`src/rtl/mem_burst_pkg.sv`:
```
// mem_burst_pkg: shared types and constants for the burst memory master.
// Optional feature macro: MEM_BURST_TIMEOUT_EN (read-wait timeout abort).
package mem_burst_pkg;

  localparam int ADDR_W_DEF  = 4;
  localparam int DATA_W_DEF  = 8;
  localparam int TIMEOUT_CYC = 16;

  typedef enum logic [2:0] {
    ST_IDLE    = 3'd0,
    ST_WR      = 3'd1,
    ST_RD_REQ  = 3'd2,
    ST_RD_WAIT = 3'd3,
    ST_RD_OUT  = 3'd4
  } state_t;

endpackage

```
`src/rtl/mem_burst_rdbuf.sv`:
```
// mem_burst_rdbuf: one-entry valid/ready holding register for read beats.
// Data captured on i_load stays stable until the consumer takes it.
module mem_burst_rdbuf #(
  parameter int DATA_W = 8
) (
  input  logic              clk,
  input  logic              rst_n,
  input  logic              i_load,
  input  logic [DATA_W-1:0] i_data,
  input  logic              i_ready,
  output logic [DATA_W-1:0] o_data,
  output logic              o_valid
);

  logic              r_valid;
  logic [DATA_W-1:0] r_data;

  // Capture a beat when empty, release it on the valid/ready handshake.
  always_ff @(posedge clk or negedge rst_n) begin
    if (!rst_n) begin
      r_valid <= 1'b0;
      r_data  <= {DATA_W{1'b0}};
    end else begin
      if (i_load && !r_valid) begin
        r_valid <= 1'b1;
        r_data  <= i_data;
      end else if (r_valid && i_ready) begin
        r_valid <= 1'b0;
      end else begin
        r_valid <= r_valid;
      end
    end
  end

  assign o_data  = r_data;
  assign o_valid = r_valid;

endmodule

```
`src/rtl/mem_burst_master.sv`:
```
// mem_burst_master: single-port memory burst master with host command,
// write-beat and read-beat streams.
// Optional feature macro: MEM_BURST_TIMEOUT_EN -- when defined, a read that
// waits TIMEOUT_CYC cycles without mem_valid aborts with a sticky err flag.
module mem_burst_master
  import mem_burst_pkg::*;
#(
  parameter int ADDR_W = ADDR_W_DEF,
  parameter int DATA_W = DATA_W_DEF
) (
  input  logic              clk,
  input  logic              rst_n,
  input  logic              cmd_valid,
  output logic              cmd_ready,
  input  logic              cmd_rw,
  input  logic [ADDR_W-1:0] cmd_addr,
  input  logic [ADDR_W-1:0] cmd_len,
  input  logic [DATA_W-1:0] wr_data,
  input  logic              wr_valid,
  output logic              wr_ready,
  output logic [DATA_W-1:0] rd_data,
  output logic              rd_valid,
  input  logic              rd_ready,
  output logic              mem_rw,
  output logic [ADDR_W-1:0] mem_addr,
  output logic [DATA_W-1:0] mem_wdata,
  input  logic [DATA_W-1:0] mem_rdata,
  input  logic              mem_valid,
  output logic              busy,
  output logic              done,
  output logic              err
);

  state_t            r_state;
  logic [ADDR_W-1:0] r_addr;
  logic [ADDR_W-1:0] r_cnt;
  logic              r_cmd_ready;
  logic              r_done;
  logic              r_err;

  logic              w_accept;
  logic              w_wr_beat;
  logic              w_rd_load;
  logic              w_rd_hs;
  logic              w_last;
  logic              w_to_expire;
  logic              w_rd_valid;
  logic [ADDR_W-1:0] w_addr_inc;
  logic [ADDR_W-1:0] w_cnt_dec;

  assign w_accept   = cmd_valid & r_cmd_ready;
  assign w_wr_beat  = (r_state == ST_WR) & wr_valid;
  assign w_rd_load  = (r_state == ST_RD_WAIT) & mem_valid;
  assign w_rd_hs    = (r_state == ST_RD_OUT) & w_rd_valid & rd_ready;
  assign w_last     = (r_cnt == {ADDR_W{1'b0}});
  assign w_addr_inc = r_addr + ADDR_W'(1);
  assign w_cnt_dec  = r_cnt - ADDR_W'(1);

`ifdef MEM_BURST_TIMEOUT_EN
  logic [4:0] r_to_cnt;

  // Count consecutive RD_WAIT cycles without a memory response.
  always_ff @(posedge clk or negedge rst_n) begin
    if (!rst_n) begin
      r_to_cnt <= 5'd0;
    end else if ((r_state == ST_RD_WAIT) && !mem_valid) begin
      r_to_cnt <= r_to_cnt + 5'd1;
    end else begin
      r_to_cnt <= 5'd0;
    end
  end

  assign w_to_expire = (r_state == ST_RD_WAIT) & ~mem_valid &
                       (r_to_cnt == 5'(TIMEOUT_CYC - 1));
`else
  assign w_to_expire = 1'b0;
`endif

  // Burst sequencer: command accept, beat counting, done/err generation.
  always_ff @(posedge clk or negedge rst_n) begin
    if (!rst_n) begin
      r_state     <= ST_IDLE;
      r_addr      <= {ADDR_W{1'b0}};
      r_cnt       <= {ADDR_W{1'b0}};
      r_cmd_ready <= 1'b0;
      r_done      <= 1'b0;
      r_err       <= 1'b0;
    end else begin
      r_done <= 1'b0;
      case (r_state)
        ST_IDLE: begin
          if (w_accept) begin
            r_addr      <= cmd_addr;
            r_cnt       <= cmd_len;
            r_cmd_ready <= 1'b0;
            r_err       <= 1'b0;
            r_state     <= cmd_rw ? ST_RD_REQ : ST_WR;
          end else begin
            r_cmd_ready <= 1'b1;
          end
        end
        ST_WR: begin
          if (w_wr_beat) begin
            r_addr <= w_addr_inc;
            if (w_last) begin
              r_state     <= ST_IDLE;
              r_done      <= 1'b1;
              r_cmd_ready <= 1'b1;
            end else begin
              r_cnt <= w_cnt_dec;
            end
          end else begin
            r_state <= ST_WR;
          end
        end
        ST_RD_REQ: begin
          r_state <= ST_RD_WAIT;
        end
        ST_RD_WAIT: begin
          if (w_rd_load) begin
            r_state <= ST_RD_OUT;
          end else if (w_to_expire) begin
            r_state     <= ST_IDLE;
            r_done      <= 1'b1;
            r_err       <= 1'b1;
            r_cmd_ready <= 1'b1;
          end else begin
            r_state <= ST_RD_WAIT;
          end
        end
        ST_RD_OUT: begin
          if (w_rd_hs) begin
            r_addr <= w_addr_inc;
            if (w_last) begin
              r_state     <= ST_IDLE;
              r_done      <= 1'b1;
              r_cmd_ready <= 1'b1;
            end else begin
              r_cnt   <= w_cnt_dec;
              r_state <= ST_RD_REQ;
            end
          end else begin
            r_state <= ST_RD_OUT;
          end
        end
        default: begin
          r_state     <= ST_IDLE;
          r_cmd_ready <= 1'b0;
        end
      endcase
    end
  end

  mem_burst_rdbuf #(
    .DATA_W (DATA_W)
  ) u_rdbuf (
    .clk     (clk),
    .rst_n   (rst_n),
    .i_load  (w_rd_load),
    .i_data  (mem_rdata),
    .i_ready (rd_ready),
    .o_data  (rd_data),
    .o_valid (w_rd_valid)
  );

  // Memory is written on every rw=0 cycle, so rw drops only on a real beat;
  // it is decoded from the state register, so reset forces it high at once.
  assign mem_rw    = ~w_wr_beat;
  assign mem_addr  = r_addr;
  assign mem_wdata = w_wr_beat ? wr_data : {DATA_W{1'b0}};
  assign wr_ready  = (r_state == ST_WR);
  assign rd_valid  = w_rd_valid;
  assign cmd_ready = r_cmd_ready;
  assign busy      = (r_state != ST_IDLE);
  assign done      = r_done;
  assign err       = r_err;

endmodule

```
`config.mk`:
```
export PLATFORM = asap7
export DESIGN_NAME = mem_burst_master
export DESIGN_NICKNAME = d
export VERILOG_FILES = /design/src/rtl/mem_burst_pkg.sv /design/src/rtl/mem_burst_rdbuf.sv /design/src/rtl/mem_burst_master.sv
export SDC_FILE = /design/constraint.sdc
export NUM_CORES = 1
export LEC_CHECK = 0
export BUFFER_PORTS_ARGS = -buffer_cell BUFx2_ASAP7_75t_R
export CORE_AREA = 2 2 7 10.8
export CORNER = BC
export CTS_CLUSTER_SIZE = 14
export DETAILED_ROUTE_END_ITERATION = 7
export DIE_AREA = 0 0 9 12.8
export GPL_TIMING_DRIVEN = 0
export PLACE_DENSITY = 0.78
export SLEW_MARGIN = 15
export SYNTH_ARGS = -nofsm -noshare
export SYNTH_HDL_FRONTEND = slang
export SYNTH_SLANG_ARGS = --single-unit
export TNS_END_PERCENT = 1
```
`constraint.sdc`:
```
# times in ps, capacitances in fF
create_clock -name clk -period 240 [get_ports clk]
set_clock_uncertainty 5 [all_clocks]
set_input_delay 48 -clock clk [delete_from_list [all_inputs] [get_ports clk]]
set_output_delay 48 -clock clk [all_outputs]
set_load 5 [all_outputs]
```
== After elaboration in Yosys (flattened, before gate mapping) ==
Cells that the tools add are included.

* Bits in registers: 22
* Bits in latches: 0
* Bits in writable memories: 0
* Bits in read-only memories: 0
* Input port bits: 31
* Word-level logic and storage cells: 65
* Memories: 0

* Add/subtract/negate cells: 2
* Multipliers: 0
* Div/mod/pow operators: 0
* Magnitude comparators: 0
* Equal/unequal tests: 8
* Shift operators: 0
* Multiplexer cells: 29
* Bitwise logic cells: 7
* Reductions and logical operators: 12

{| class="wikitable"
|+ Operator list
! kind !! count
|-
| 2-to-1 mux 4 bit || 7
|-
| case mux 4 bit (3 select lines) || 2
|-
| 2-to-1 mux 3 bit || 5
|-
| case mux 3 bit (5 select lines) || 1
|-
| 2-to-1 mux 1 bit || 9
|-
| 2-to-1 mux 8 bit || 1
|-
| == test 3 x 2 -> 1 bit (second input constant) || 2
|-
| nonzero test 3 bit || 2
|-
| AND 1 bit || 5
|-
| adder 4 x 1 -> 4 bit (second input constant) || 1
|-
| zero test 4 bit || 1
|-
| 2-to-1 mux 2 bit || 2
|-
| != test 2 bit (second input constant) || 2
|-
| case mux 1 bit (4 select lines) || 1
|-
| AND reduction 4 bit || 1
|-
| subtractor 4 x 1 -> 4 bit (second input constant) || 1
|-
| == test 3 x 1 -> 1 bit (second input constant) || 1
|-
| == test 3 bit (second input constant) || 1
|-
| zero test 3 bit || 1
|-
| != test 3 x 2 -> 1 bit (second input constant) || 1
|-
| AND reduction 3 bit || 1
|-
| logical AND 1 bit || 2
|-
| != test 2 x 1 -> 1 bit (second input constant) || 1
|-
| NOT 1 bit || 2
|-
| 5 further kinds || 5
|}

== Logic depth before layout (Yosys ltp) ==
Gate-level depths: netlist (run 1).

* Word-level depth: 5
* Mapped depth: 7
* Depth with buffers taken out: 4

== Hierarchy ==
From an unflattened synthesis (run 1), not the netlist that was laid out.

* Cells, all modules: 154
* Area, all modules: 21.141 um2

{| class="wikitable"
|+ Modules (own cells, without submodules)
! module !! instances !! cells each !! area each (um2) !! sequential area each (um2)
|-
| mem_burst_master || 1 || 114 || 15.134 || 4.928
|-
| mem_burst_rdbuf || 1 || 40 || 6.007 || 3.412
|}

== Worst setup path after synthesis (run 1) ==
Ideal clock, no wire load.

* Kind: reg2out
* Start point: reg r_state[0]
* End point: out mem_wdata[0]
* Data arrival time: 143.5 ps
* Data required time: 187.0 ps
* Setup slack: 43.5 ps
* Stages on the path, launching flop included: 5
* Cell sequence: DFFASRHQNx1 -> INVx1 -> AND3x1 -> BUFx2 -> AND2x2

* Word-level cells in the longest chain between the ends: 3

{| class="wikitable"
|+ Ends and longest elaborated chain
! what !! line !! RTL
|-
| start, declared || mem_burst_master.sv:34 || <nowiki>state_t r_state;</nowiki>
|-
| start signal, assigned || mem_burst_master.sv:97 || <nowiki>r_state <= cmd_rw ? ST_RD_REQ : ST_WR;</nowiki>
|-
| == test 3 x 1 -> 1 bit || mem_burst_master.sv:52 || <nowiki>assign w_wr_beat = (r_state == ST_WR) & wr_valid;</nowiki>
|-
| AND 1 bit || mem_burst_master.sv:52 ||
|-
| 2-to-1 mux 8 bit || mem_burst_master.sv:170 || <nowiki>assign mem_wdata = w_wr_beat ? wr_data : {DATA_W{1'b0}};</nowiki>
|-
| end, declared || mem_burst_master.sv:26 || <nowiki>output logic [DATA_W-1:0] mem_wdata,</nowiki>
|}

Every way passes these cells.

== Worst setup path in the final report (run 1) ==
* Start point: reg r_state[1]
* End point: out mem_wdata[0]

The elaborated chain is that of the path after synthesis.

==> results summary, run 1 <==
The tree is rooted in a BUFx2_ASAP7_75t_R. Compared with the post-synthesis result, the final layout area differs by 37.20%. The total global routing overflow is 0.

By startpoint and endpoint, the worst setup path is classified as reg -> out. The largest fanout of any net on the critical path is 5. The netlist uses 32 different library cells. Static timing analysis puts the maximum clock frequency at 4272 MHz. The number of hold violations in the final report came out at 0. STA classifies the critical path startpoint as a register. The number of sinks handled by clock tree synthesis is 22. TritonCTS built the clock tree. The fraction of the mapped netlist area in adder cells came out at 0. The xor/xnor cell area share of the yosys netlist is 0.007779. The pin count of the biggest net entering global routing is 23. The synthesized instance count came out at 150.

The average size of a mapped cell is 0.1374 µm². Dividing the detail-routed wire length by the instance count gives 1.695 µm. The remaining routing DRC violations is 0. The share of the synthesized area in compound gates (AO/OA/AOI/OAI) was 0.2461.

The final setup violation count is 0. Clock-pin slew was measured on the worst setup and hold paths at 30 ps. The signal on the critical path passes through AND2x4, AND3x4, BUFx3, AND2x2, BUFx3. The placement-stage worst setup slack is 21.43 ps. The number of slew-limit violations in the final report is 0.

The final period utilization is 0.9754. In this run the remaining antenna-violating nets after routing total 0. The required time of the worst setup path is 187 ps. The sequential area share after synthesis is 0.4045. In the final layout, the share of cells above drive strength 1 is 0.5043. During I/O placement, the number of pins put on the boundary was 58. The number of antenna diodes is 0. Routability-driven placement finished with a final weighted congestion of 0.5456. The data arrival time of the critical path is 181 ps. The die height is 12.80 µm. Port buffering added 56 buffers. The synthesis warning total is 1. The final layout contains routed wiring with a total length of 505 µm.

The total of max-cap violations came out at 0. The path category of the worst min-delay check is in -> async. The clock network latency to the later pin of the worst-skew pair came out at 37 ps. The number of nets in the final layout came out at 266. The die boundary width came out at 9 µm. The iteration-0 DRC count of the detailed router came out at 47. The relative max-transition margin is 0.7723.

The pre-antenna-repair detailed-routing pass consisted of 3 iterations. Setup total negative slack on the finished layout was measured at 0 ps. The buffer levels on the longest clock path came out at 2. Setup slack closes at 5.911 ps. The most common library cell in the layout ignoring fill and taps is BUFx2_ASAP7_75t_R.

In this run the core area contains 32 standard-cell rows. Together, buffers and inverters on the worst path number 2. Summing over every cut layer, the via total after detailed routing is 1,662. The peak supply drop came out at 12.41 mV. The synthesized-area fraction occupied by and/or/nand/nor cells came out at 0.2249. Detailed placement finished with a half-perimeter wire length of 420.9 µm. The largest family of logic cells by synthesized area is compound AO/OA/AOI/OAI gates.

The placeable core area came out at 42.46 µm². The power density of the placed cells came out at 38,520 mW/mm². The number of global-route vias before repair is 1,639. Using the TritonRoute via totals, the vias-per-cell ratio works out to 5.577. The number of synthesized register bits is 22. Setup repair after global routing left no endpoint under its margin. The TritonCTS buffer count is 3. The global-route usage over all layers is 0.05280. In the layout the commonest cells are BUFx2_ASAP7_75t_R, INVx1_ASAP7_75t_R, DFFASRHQNx1_ASAP7_75t_R, TIEHIx1_ASAP7_75t_R.

Among all flip-flop cells after synthesis, the most frequent one is DFFASRHQNx1_ASAP7_75t_R. The CTS H-tree depth is 1. On the worst path, the slowest cell contributes a delay of 53 ps. The flow ran to the end, and the final reports show no timing, DRC or antenna violations.

In this run the static leakage power is 14.88 nW. The initial core utilization came out at 0.4856. The global-route wire length before repair came out at 794 µm. The actual slew at the worst max-slew pin is 72.86 ps. The async set-reset flop share out of synthesis is 1.000. STA classifies the critical path endpoint as a primary output. In this run the cell area of the synthesized design comes to 20.62 µm². The floorplan die area is 115.2 µm². Grouping stages by cell kind, the critical path spends the most delay in simple AND/OR/NAND/NOR gates. The cell at the slowest stage of the critical path is DFFASRHQNx1_ASAP7_75t_R. For the finished layout, the period the worst path requires is 234.1 ps. The most repeated library cell on the critical path is BUFx3_ASAP7_75t_R.
[flip-flops by register name, indices dropped and copies added, names as in the netlist]
name             count
cmd_ready            1
done                 1
mem_addr             4
r_cnt                4
r_state              3
u_rdbuf.o_data       8
u_rdbuf.o_valid      1
[timing repair]
| action | 4_1_cts | 5_1_grt |
|---|---|---|
| gates resized for setup | 13 | 0 |
| hold buffers | 0 | 0 |
| endpoints found under the setup margin | 9 | 8 |
| cloned | 1 | 0 |
| setup buffers | 2 | 1 |
[kinds of logic after synthesis]
family	count (synthesis)
AOI/OAI and AO/OA	42
xor gates and xnor gates	1
buffers and inverters	37
DFF	22
other	2
and+or+nand+nor	46
[routing by layer]
layer,GRT usage,vias to the layer above,routed length [µm]
M1,-,651,-
M4,0.02386,39,58
M2,0.09495,866,150
M3,0.1154,106,259
M5,0.02086,0,37
M6,0,0,0
M7,0,-,0
[cell type report]
type,instances,area (µm²)
Buffer,8,0.9623
Sequential cell,22,8.340
Fill cell,234,14.17
Tie cell,23,1.006
Inverter,28,1.225
Tap cell,64,1.866
Clock inverter,1,0.07290
Multi-Input combinational cell,89,9.987
Timing Repair Buffer,60,4.607
Clock buffer,3,0.2187
[stage by stage]
stage          instances    util  area, µm²  total power, mW  hold slack [ps]
3_5_place_dp         291  0.6473      27.48            1.015            33.73
6_report             298  0.6662      28.29            1.090            11.56
2_1_floorplan        171       -      21.53           0.8813            26.10
5_1_grt              298  0.6662      28.29            1.128            10.60
3_3_place_gp         291  0.6473      27.48            1.011            33.64
4_1_cts              298  0.6676      28.34            1.098            12.05
[worst register-to-register path, stage delays in order (launching register included)]
cell and delay [ps]:
DFFASRHQNx1_ASAP7_75t_R 50, BUFx3_ASAP7_75t_R 23, XOR2x2_ASAP7_75t_R 37, NAND2x2_ASAP7_75t_R 15, BUFx6f_ASAP7_75t_R 20, OA211x2_ASAP7_75t_R 25
OAI22x1_ASAP7_75t_R 11
[final timing paths]
path | cells past startpoint | startpoint | slack (ps) | to
setup / recovery | 5 | r_state[1]$_DFFE_PN0P_ | 6 | mem_wdata[0]
min in group clk | 2 | rd_ready | 12 | u_rdbuf.o_valid$_DFFE_PN0P_
max in group asynchronous | 1 | rst_n | 201 | r_cnt[3]$_DFFE_PN0P_
hold / removal | 1 | rst_n | 12 | u_rdbuf.o_data[7]$_DFFE_PN0P_
hold reg to reg | 1 | r_cnt[2]$_DFFE_PN0P_ | 35 | r_cnt[2]$_DFFE_PN0P_
setup reg to reg | 6 | r_state[2]$_DFFE_PN0P_ | 44 | r_cnt[2]$_DFFE_PN0P_
[cell usage after synthesis (all sizes together), types with 2 or more instances]
cell,count,area share
NAND2,14,0.065
AOI21,5,0.028
AO32,2,0.011
INV,28,0.059
OAI22,6,0.042
AND2,13,0.058
AOI22,2,0.014
AND4,7,0.039
BUF,9,0.053
AO221,2,0.015
AO21,2,0.0085
OR2,2,0.0085
OA211,9,0.051
OAI21,2,0.011
AND3,6,0.031
DFFASRHQN,22,0.40
OA21,10,0.050
[where the power goes]
part / switching [mW] / internal [mW]
clock network: 0.0451 / 0.0195
registers: 0.0664 / 0.230
logic: 0.388 / 0.341
(Power assumes the default switching activity.)
==> run 2, diff against run 1 <==
BUFFER_PORTS_ARGS = -buffer_cell BUFx4_ASAP7_75t_R   (was -buffer_cell BUFx2_ASAP7_75t_R)
CAP_MARGIN = 20   (was default)
==> results summary, run 2 (same netlist as run 1, synthesis figures left out) <==
The flow ran to the end, and the final reports show no timing, DRC or antenna violations. On the critical path the largest part of the delay comes from simple AND/OR/NAND/NOR gates. In the final routing, the length of wire on M2 measures 155 µm. The placeable core area came out at 42.46 µm². The detail route stage leaves a number of antenna-violating nets equal to 0. The placement-stage cell area is 29.12 µm². Summing all multi-input logic gate instances after layout gives 9.987 µm². TritonCTS built the clock tree. The layout has 221 filler cells. The floorplan die area is 115.2 µm².

The largest fanout of any net on the critical path came out at 5. CTS built an H-tree with a depth of 1. The TritonCTS buffer count is 3.

Across the whole layout, storage elements account for 8.340 µm². The data arrival time of the critical path is 179 ps. The buffer levels on the longest clock path came out at 2.

Entering global routing, the biggest net connects 23 pins. In this run the clock root is driven by a BUFx2_ASAP7_75t_R. The clock network latency to the later pin of the worst-skew pair is 36 ps. Walking the worst path, the cells encountered are AND2x4, AND3x4, BUFx6f, AND2x2, BUFx4. The number of vias in the routed layout came out at 1,708. The mean number of vias per cell is 5.732.

The worst-case IR drop observed on VDD is 12.12 mV. The number of stages on the worst setup path came out at 5. Setup repair after global routing left no endpoint under its margin. 0 antenna diodes ended up in the layout. The number of nets in the final layout is 266. The start point of the critical path is r_state[2]$_DFFE_PN0P_.

The final period utilization came out at 0.9650. Relative to the synthesized area, the layout overhead comes to 44.84%. The die boundary width came out at 9 µm. The share of final-layout standard cells stronger than drive strength 1 came out at 0.5043. The global-route usage over all layers came out at 0.05596. The initial core utilization is 0.4856. The quantity of I/O buffers inserted on ports came out at 56. The final HPWL from detailed placement came out at 440.9 µm.

Setup violations remaining at the end of the flow were counted as 0. The required time of the worst setup path came out at 187 ps. The power density of the placed cells came out at 38,190 mW/mm².

The number of hold violations in the final report is 0. For this design, the slowest cell found on the critical path is DFFASRHQNx1_ASAP7_75t_R. The achievable frequency is 4318 MHz. The relative max-transition margin came out at 0.8573. The final period demand of the worst path came out at 231.6 ps. In the layout the commonest cells are BUFx4_ASAP7_75t_R, INVx1_ASAP7_75t_R, DFFASRHQNx1_ASAP7_75t_R, TIEHIx1_ASAP7_75t_R. STA classifies the critical path endpoint as a primary output. During I/O placement, the number of pins put on the boundary was 58. The worst-case reg-to-reg path depth came out at 6. The end-of-flow core utilization is 0.7033.

The post-route standard cell area excluding fillers came out at 29.86 µm². The first-pass detailed-route iteration total came out at 2. The remaining routing DRC violations came out at 0. At the pin with the least slew margin, the transition time is 45.67 ps.

The combined buffer and inverter count along the critical path is 2. The final routed wirelength across all metal layers is 530 µm. The min-delay analysis places its worst path in the category in -> async. The final routed wire length divided by cell count came out at 1.779 µm. Hold timing on the final database bottoms out at a slack of 8.179 ps. The clock transition at the registers of the reported paths is 29 ps. The floorplan has 32 rows. The wire length on M4 is 58 µm. The die height came out at 12.80 µm.

The total of hold buffers inserted after clock tree synthesis came out at 0. The routed length on M3 came out at 286 µm. The total leakage power is 16.70 nW. The number of global-route vias before repair is 1,673. At the end of routability-driven placement, the weighted congestion stood at 0.5511. In this run the worst setup path terminates at mem_wdata[2].

The setup slack on the worst flop-to-flop path is 40 ps. The library cell used most frequently in the layout, excluding fill and tap cells, is BUFx4_ASAP7_75t_R. The total of max-cap violations is 0. The setup TNS is 0 ps. The flip-flop count of the largest register after layout came out at 8. The first global-routing pass estimated 837 µm of wire.

In this run the critical register-to-register path is launched from r_state[2]$_DFFE_PN0P_. The number of slew-limit violations in the final report came out at 0. The number of sinks handled by clock tree synthesis is 22. The worst register-to-register path ends at r_cnt[2]$_DFFE_PN0P_. The worst setup path is of the reg -> out kind. The sort of element at the start of the critical path is a register. The total global routing overflow came out at 0.

On the worst path, the slowest cell contributes a delay of 50 ps. In this run, the number of DRC markers left after iteration 0 of detailed routing was 36.
run 2: cell types whose count changed in the layout (fill, tap and decap cells not counted):
cell,change
BUFx2_ASAP7_75t_R,-48
BUFx6f_ASAP7_75t_R,+1
BUFx3_ASAP7_75t_R,-9
BUFx4_ASAP7_75t_R,+56
run 2: worst min path at each step:
| stage | to | slack (ps) | depth (start not counted) |
|---|---|---|---|
| 3_5_place_dp | r_cnt[2]$_DFFE_PN0P_ | 34 | 1 |
| 3_3_place_gp | r_cnt[2]$_DFFE_PN0P_ | 35 | 1 |
| 5_1_grt | u_rdbuf.o_data[1]$_DFFE_PN0P_ | 6 | 1 |
| 2_1_floorplan | cmd_ready$_DFFE_PN0P_ | 26 | 0 |
| 4_1_cts | u_rdbuf.o_data[1]$_DFFE_PN0P_ | 9 | 1 |
| 6_report | u_rdbuf.o_data[1]$_DFFE_PN0P_ | 8 | 1 |
run 2: area by class of cell:
| class | count | share of cell area |
|---|---|---|
| clock buffers | 3 | 0.007324 |
| repair buffers | 60 | 0.2051 |
| plain buffers | 8 | 0.03418 |
| clock inverters | 1 | 0.002441 |
| multi-input cells | 89 | 0.3345 |
| flip-flops and latches | 22 | 0.2793 |
| well taps | 64 | 0.06250 |
| inverters | 28 | 0.04102 |
| tie cells | 23 | 0.03369 |
run 2: per-stage QoR:
step           worst slack (ps)  std cells  total power, mW
2_1_floorplan             43.48        171           0.8813
3_3_place_gp              22.44        291            1.055
3_5_place_dp              20.00        291            1.063
4_1_cts                  0.4653        299            1.148
5_1_grt                  0.9419        298            1.177
6_report                  8.396        298            1.140
run 2: repair_timing:
action                     CTS  global route
gates resized for setup      6             0
setup buffers                3             0
pin swaps                    0             1
hold endpoints to repair     0             0
setup endpoints to repair    9             8
cloned                       1             0
run 2: report_power, final:
group | internal (mW) | switching [mW]
logic | 0.385 | 0.395
registers | 0.230 | 0.0656
clock network | 0.0195 | 0.0451
total | 0.634 | 0.506
run 2: metal layers:
metal / global-route usage / vias up / share of wire
M1: - / 651 / -
M2: 0.09752 / 901 / 0.29
M3: 0.1252 / 115 / 0.54
M4: 0.02422 / 41 / 0.11
M5: 0.02259 / 0 / 0.057
M6: 0 / 0 / 0
M7: 0 / - / 0
==> run 3, diff against run 2 <==
clock period = 260 ps   (was 240 ps; I/O delays follow)
==> results summary, run 3 (same netlist as run 1, synthesis figures left out) <==
After detailed routing, the average wire length per cell comes to 1.747 µm. The achievable frequency came out at 3995 MHz. The first-pass detailed-route iteration total came out at 2.

In this run the worst hold path is classified as in -> async. The TritonCTS buffer count came out at 3. Internal power comes to 0.5862 mW. Across all setup checks in the final design, the least slack found is 9.714 ps.

The floorplan die area came out at 115.2 µm². The fraction of power spent switching nets came out at 0.4428. The flow ran to the end, and the final reports show no timing, DRC or antenna violations.

The library cell used most frequently in the layout, excluding fill and tap cells, is BUFx4_ASAP7_75t_R. The net load switching power came out at 0.4658 mW. After legalization and detailed placement, the total HPWL measured 440.9 µm.

The setup TNS came out at 0 ps. The die is 9 µm wide. The peak supply drop came out at 11.18 mV.

The number of global-route vias before repair came out at 1,650. After clock tree synthesis, the clock-pin slew on the worst setup and hold paths is 29 ps. The remaining routing DRC violations is 0. The largest individual stage delay along the critical path comes from the cell DFFASRHQNx1_ASAP7_75t_R. In this run the number of H-tree levels came out at 1. The global-route wire length before repair came out at 825 µm. The placeable core area came out at 42.46 µm². For this run, the total global-route usage over all layers was measured as 0.05523. The library cells used most frequently in the layout, excluding fill and tap cells, are BUFx4_ASAP7_75t_R, INVx1_ASAP7_75t_R, DFFASRHQNx1_ASAP7_75t_R, TIEHIx1_ASAP7_75t_R. After the last flow step, the layout net total stands at 268. In this run the cell area measured after placement is 29.12 µm².

The largest fanout of any net on the critical path came out at 6. The mean number of vias per cell is 5.607. Traced cell by cell, the critical path runs through BUFx6f, AND2x4, AND3x2, BUFx3, AND2x2, BUFx4. The area growth from synthesis to layout is 44.91%. The detail route stage leaves a number of antenna-violating nets equal to 0. The repair_antennas step left the layout with diodes totalling 0. Summed over all layers, the routed wires come to 524 µm.

Setup repair after global routing left no endpoint under its margin. The flip-flop count of the largest register after layout is 8. The number of sinks handled by clock tree synthesis is 22. The number of slew-limit violations in the final report came out at 0. TritonCTS built the clock tree. The number of hold violations in the final report is 0. The buffer levels on the longest clock path came out at 2. The largest single stage delay on the critical path is 46 ps. The total global routing overflow is 0. The type of the setup path with the least slack is reg -> out.

From bottom edge to top edge, the die measures 12.80 µm. The quantity of I/O buffers inserted on ports came out at 56. The floorplan has 32 rows. The number of vias in the routed layout is 1,682. The share of final-layout standard cells stronger than drive strength 1 is 0.5085. The worst pin sits at a relative slew slack of 0.8558.

Dividing total power by cell area gives a power density of 35,210 mW/mm². The proportion of power drawn by combinational gates came out at 0.683. The iteration-0 DRC count of the detailed router came out at 37. The tree is rooted in a BUFx2_ASAP7_75t_R. The placement-stage worst setup slack came out at 36.00 ps. The worst setup path is launched from a register. The number of cells after detailed placement came out at 291. The final period utilization came out at 0.9626. The initial utilization of the core area, before any placement, comes to 0.4856.

The clock share of power is 0.057. The worst path in the final design needs a cycle of 250.3 ps, including I/O delays and setup. The clock network latency to the later pin of the worst-skew pair is 36 ps. The final setup violation count came out at 0. The endpoint kind of the worst setup timing path is a primary output. The required time of the worst setup path came out at 203 ps. The pin count of the biggest net entering global routing is 23.

The post-route standard cell area excluding fillers is 29.87 µm². The actual slew at the worst max-slew pin is 46.14 ps. Of the total power, registers draw 0.261. The number of standard cells in the final layout excluding fillers is 300. The total leakage power came out at 16.91 nW. The congestion estimate from routability-driven global placement came to 0.5511. Max-cap violations in this run came to 0.

For this design the top-level I/O count stands at 58. The data arrival time of the critical path came out at 193 ps.
-- run 3: worst paths after layout --
kind	start	endpoint	slack, ps	cells past startpoint
hold / removal	rst_n	u_rdbuf.o_data[1]$_DFFE_PN0P_	12	1
min in group clk	rd_ready	u_rdbuf.o_valid$_DFFE_PN0P_	20	2
max in group asynchronous	rst_n	r_cnt[3]$_DFFE_PN0P_	223	1
setup / recovery	r_state[2]$_DFFE_PN0P_	mem_wdata[1]	10	6
setup reg to reg	r_state[2]$_DFFE_PN0P_	r_cnt[2]$_DFFE_PN0P_	60	7
hold reg to reg	r_cnt[2]$_DFFE_PN0P_	r_cnt[2]$_DFFE_PN0P_	35	1
-- run 3: timing repair --
item	in CTS	in global routing
resized for setup	1	2
hold buffers	0	0
setup buffers	1	3
endpoints found under the setup margin	8	8
gates cloned	0	1
-- run 3: metal layers --
layer / GRT usage / wire [µm] / share of wire
M7: 0 / 0 / 0
M6: 0 / 0 / 0
M5: 0.02433 / 33 / 0.063
M4: 0.02386 / 56 / 0.11
M3: 0.1211 / 279 / 0.53
M2: 0.09752 / 155 / 0.30
-- run 3: layout make-up --
class                           instances  area, µm²
Multi-Input combinational cell         89      9.885
Tie cell                               23      1.006
Clock inverter                          1    0.07290
Sequential cell                        22      8.340
Fill cell                             224      12.58
Clock buffer                            3     0.2187
Tap cell                               64      1.866
Timing Repair Buffer                   61      6.153
Buffer                                  9      1.108
Inverter                               28      1.225
-- run 3: critical path, delay by kind of cell (launching register included) --
kind,cells,cell delay (ps)
buffers and inverters,3,54
flip-flops,1,46
AND/OR/NAND/NOR,3,55
-- run 3: power by group through the flow --
stage / clock network, mW / logic [mW] / registers [mW]
floorplan: 0 / 0.540 / 0.274
global placement: 0 / 0.694 / 0.280
detailed placement: 0 / 0.699 / 0.282
CTS: 0.0607 / 0.710 / 0.274
global route: 0.0651 / 0.742 / 0.279
finish: 0.0598 / 0.718 / 0.274
-- run 3: stage by stage --
stage | total power, mW | utilization | hold WS, ps
floorplan | 0.8135 | - | 30.10
global placement | 0.9738 | 0.6858 | 34.81
detailed placement | 0.9813 | 0.6858 | 34.46
CTS | 1.045 | 0.6951 | 12.65
global route | 1.087 | 0.7036 | 9.730
finish | 1.052 | 0.7036 | 12.13
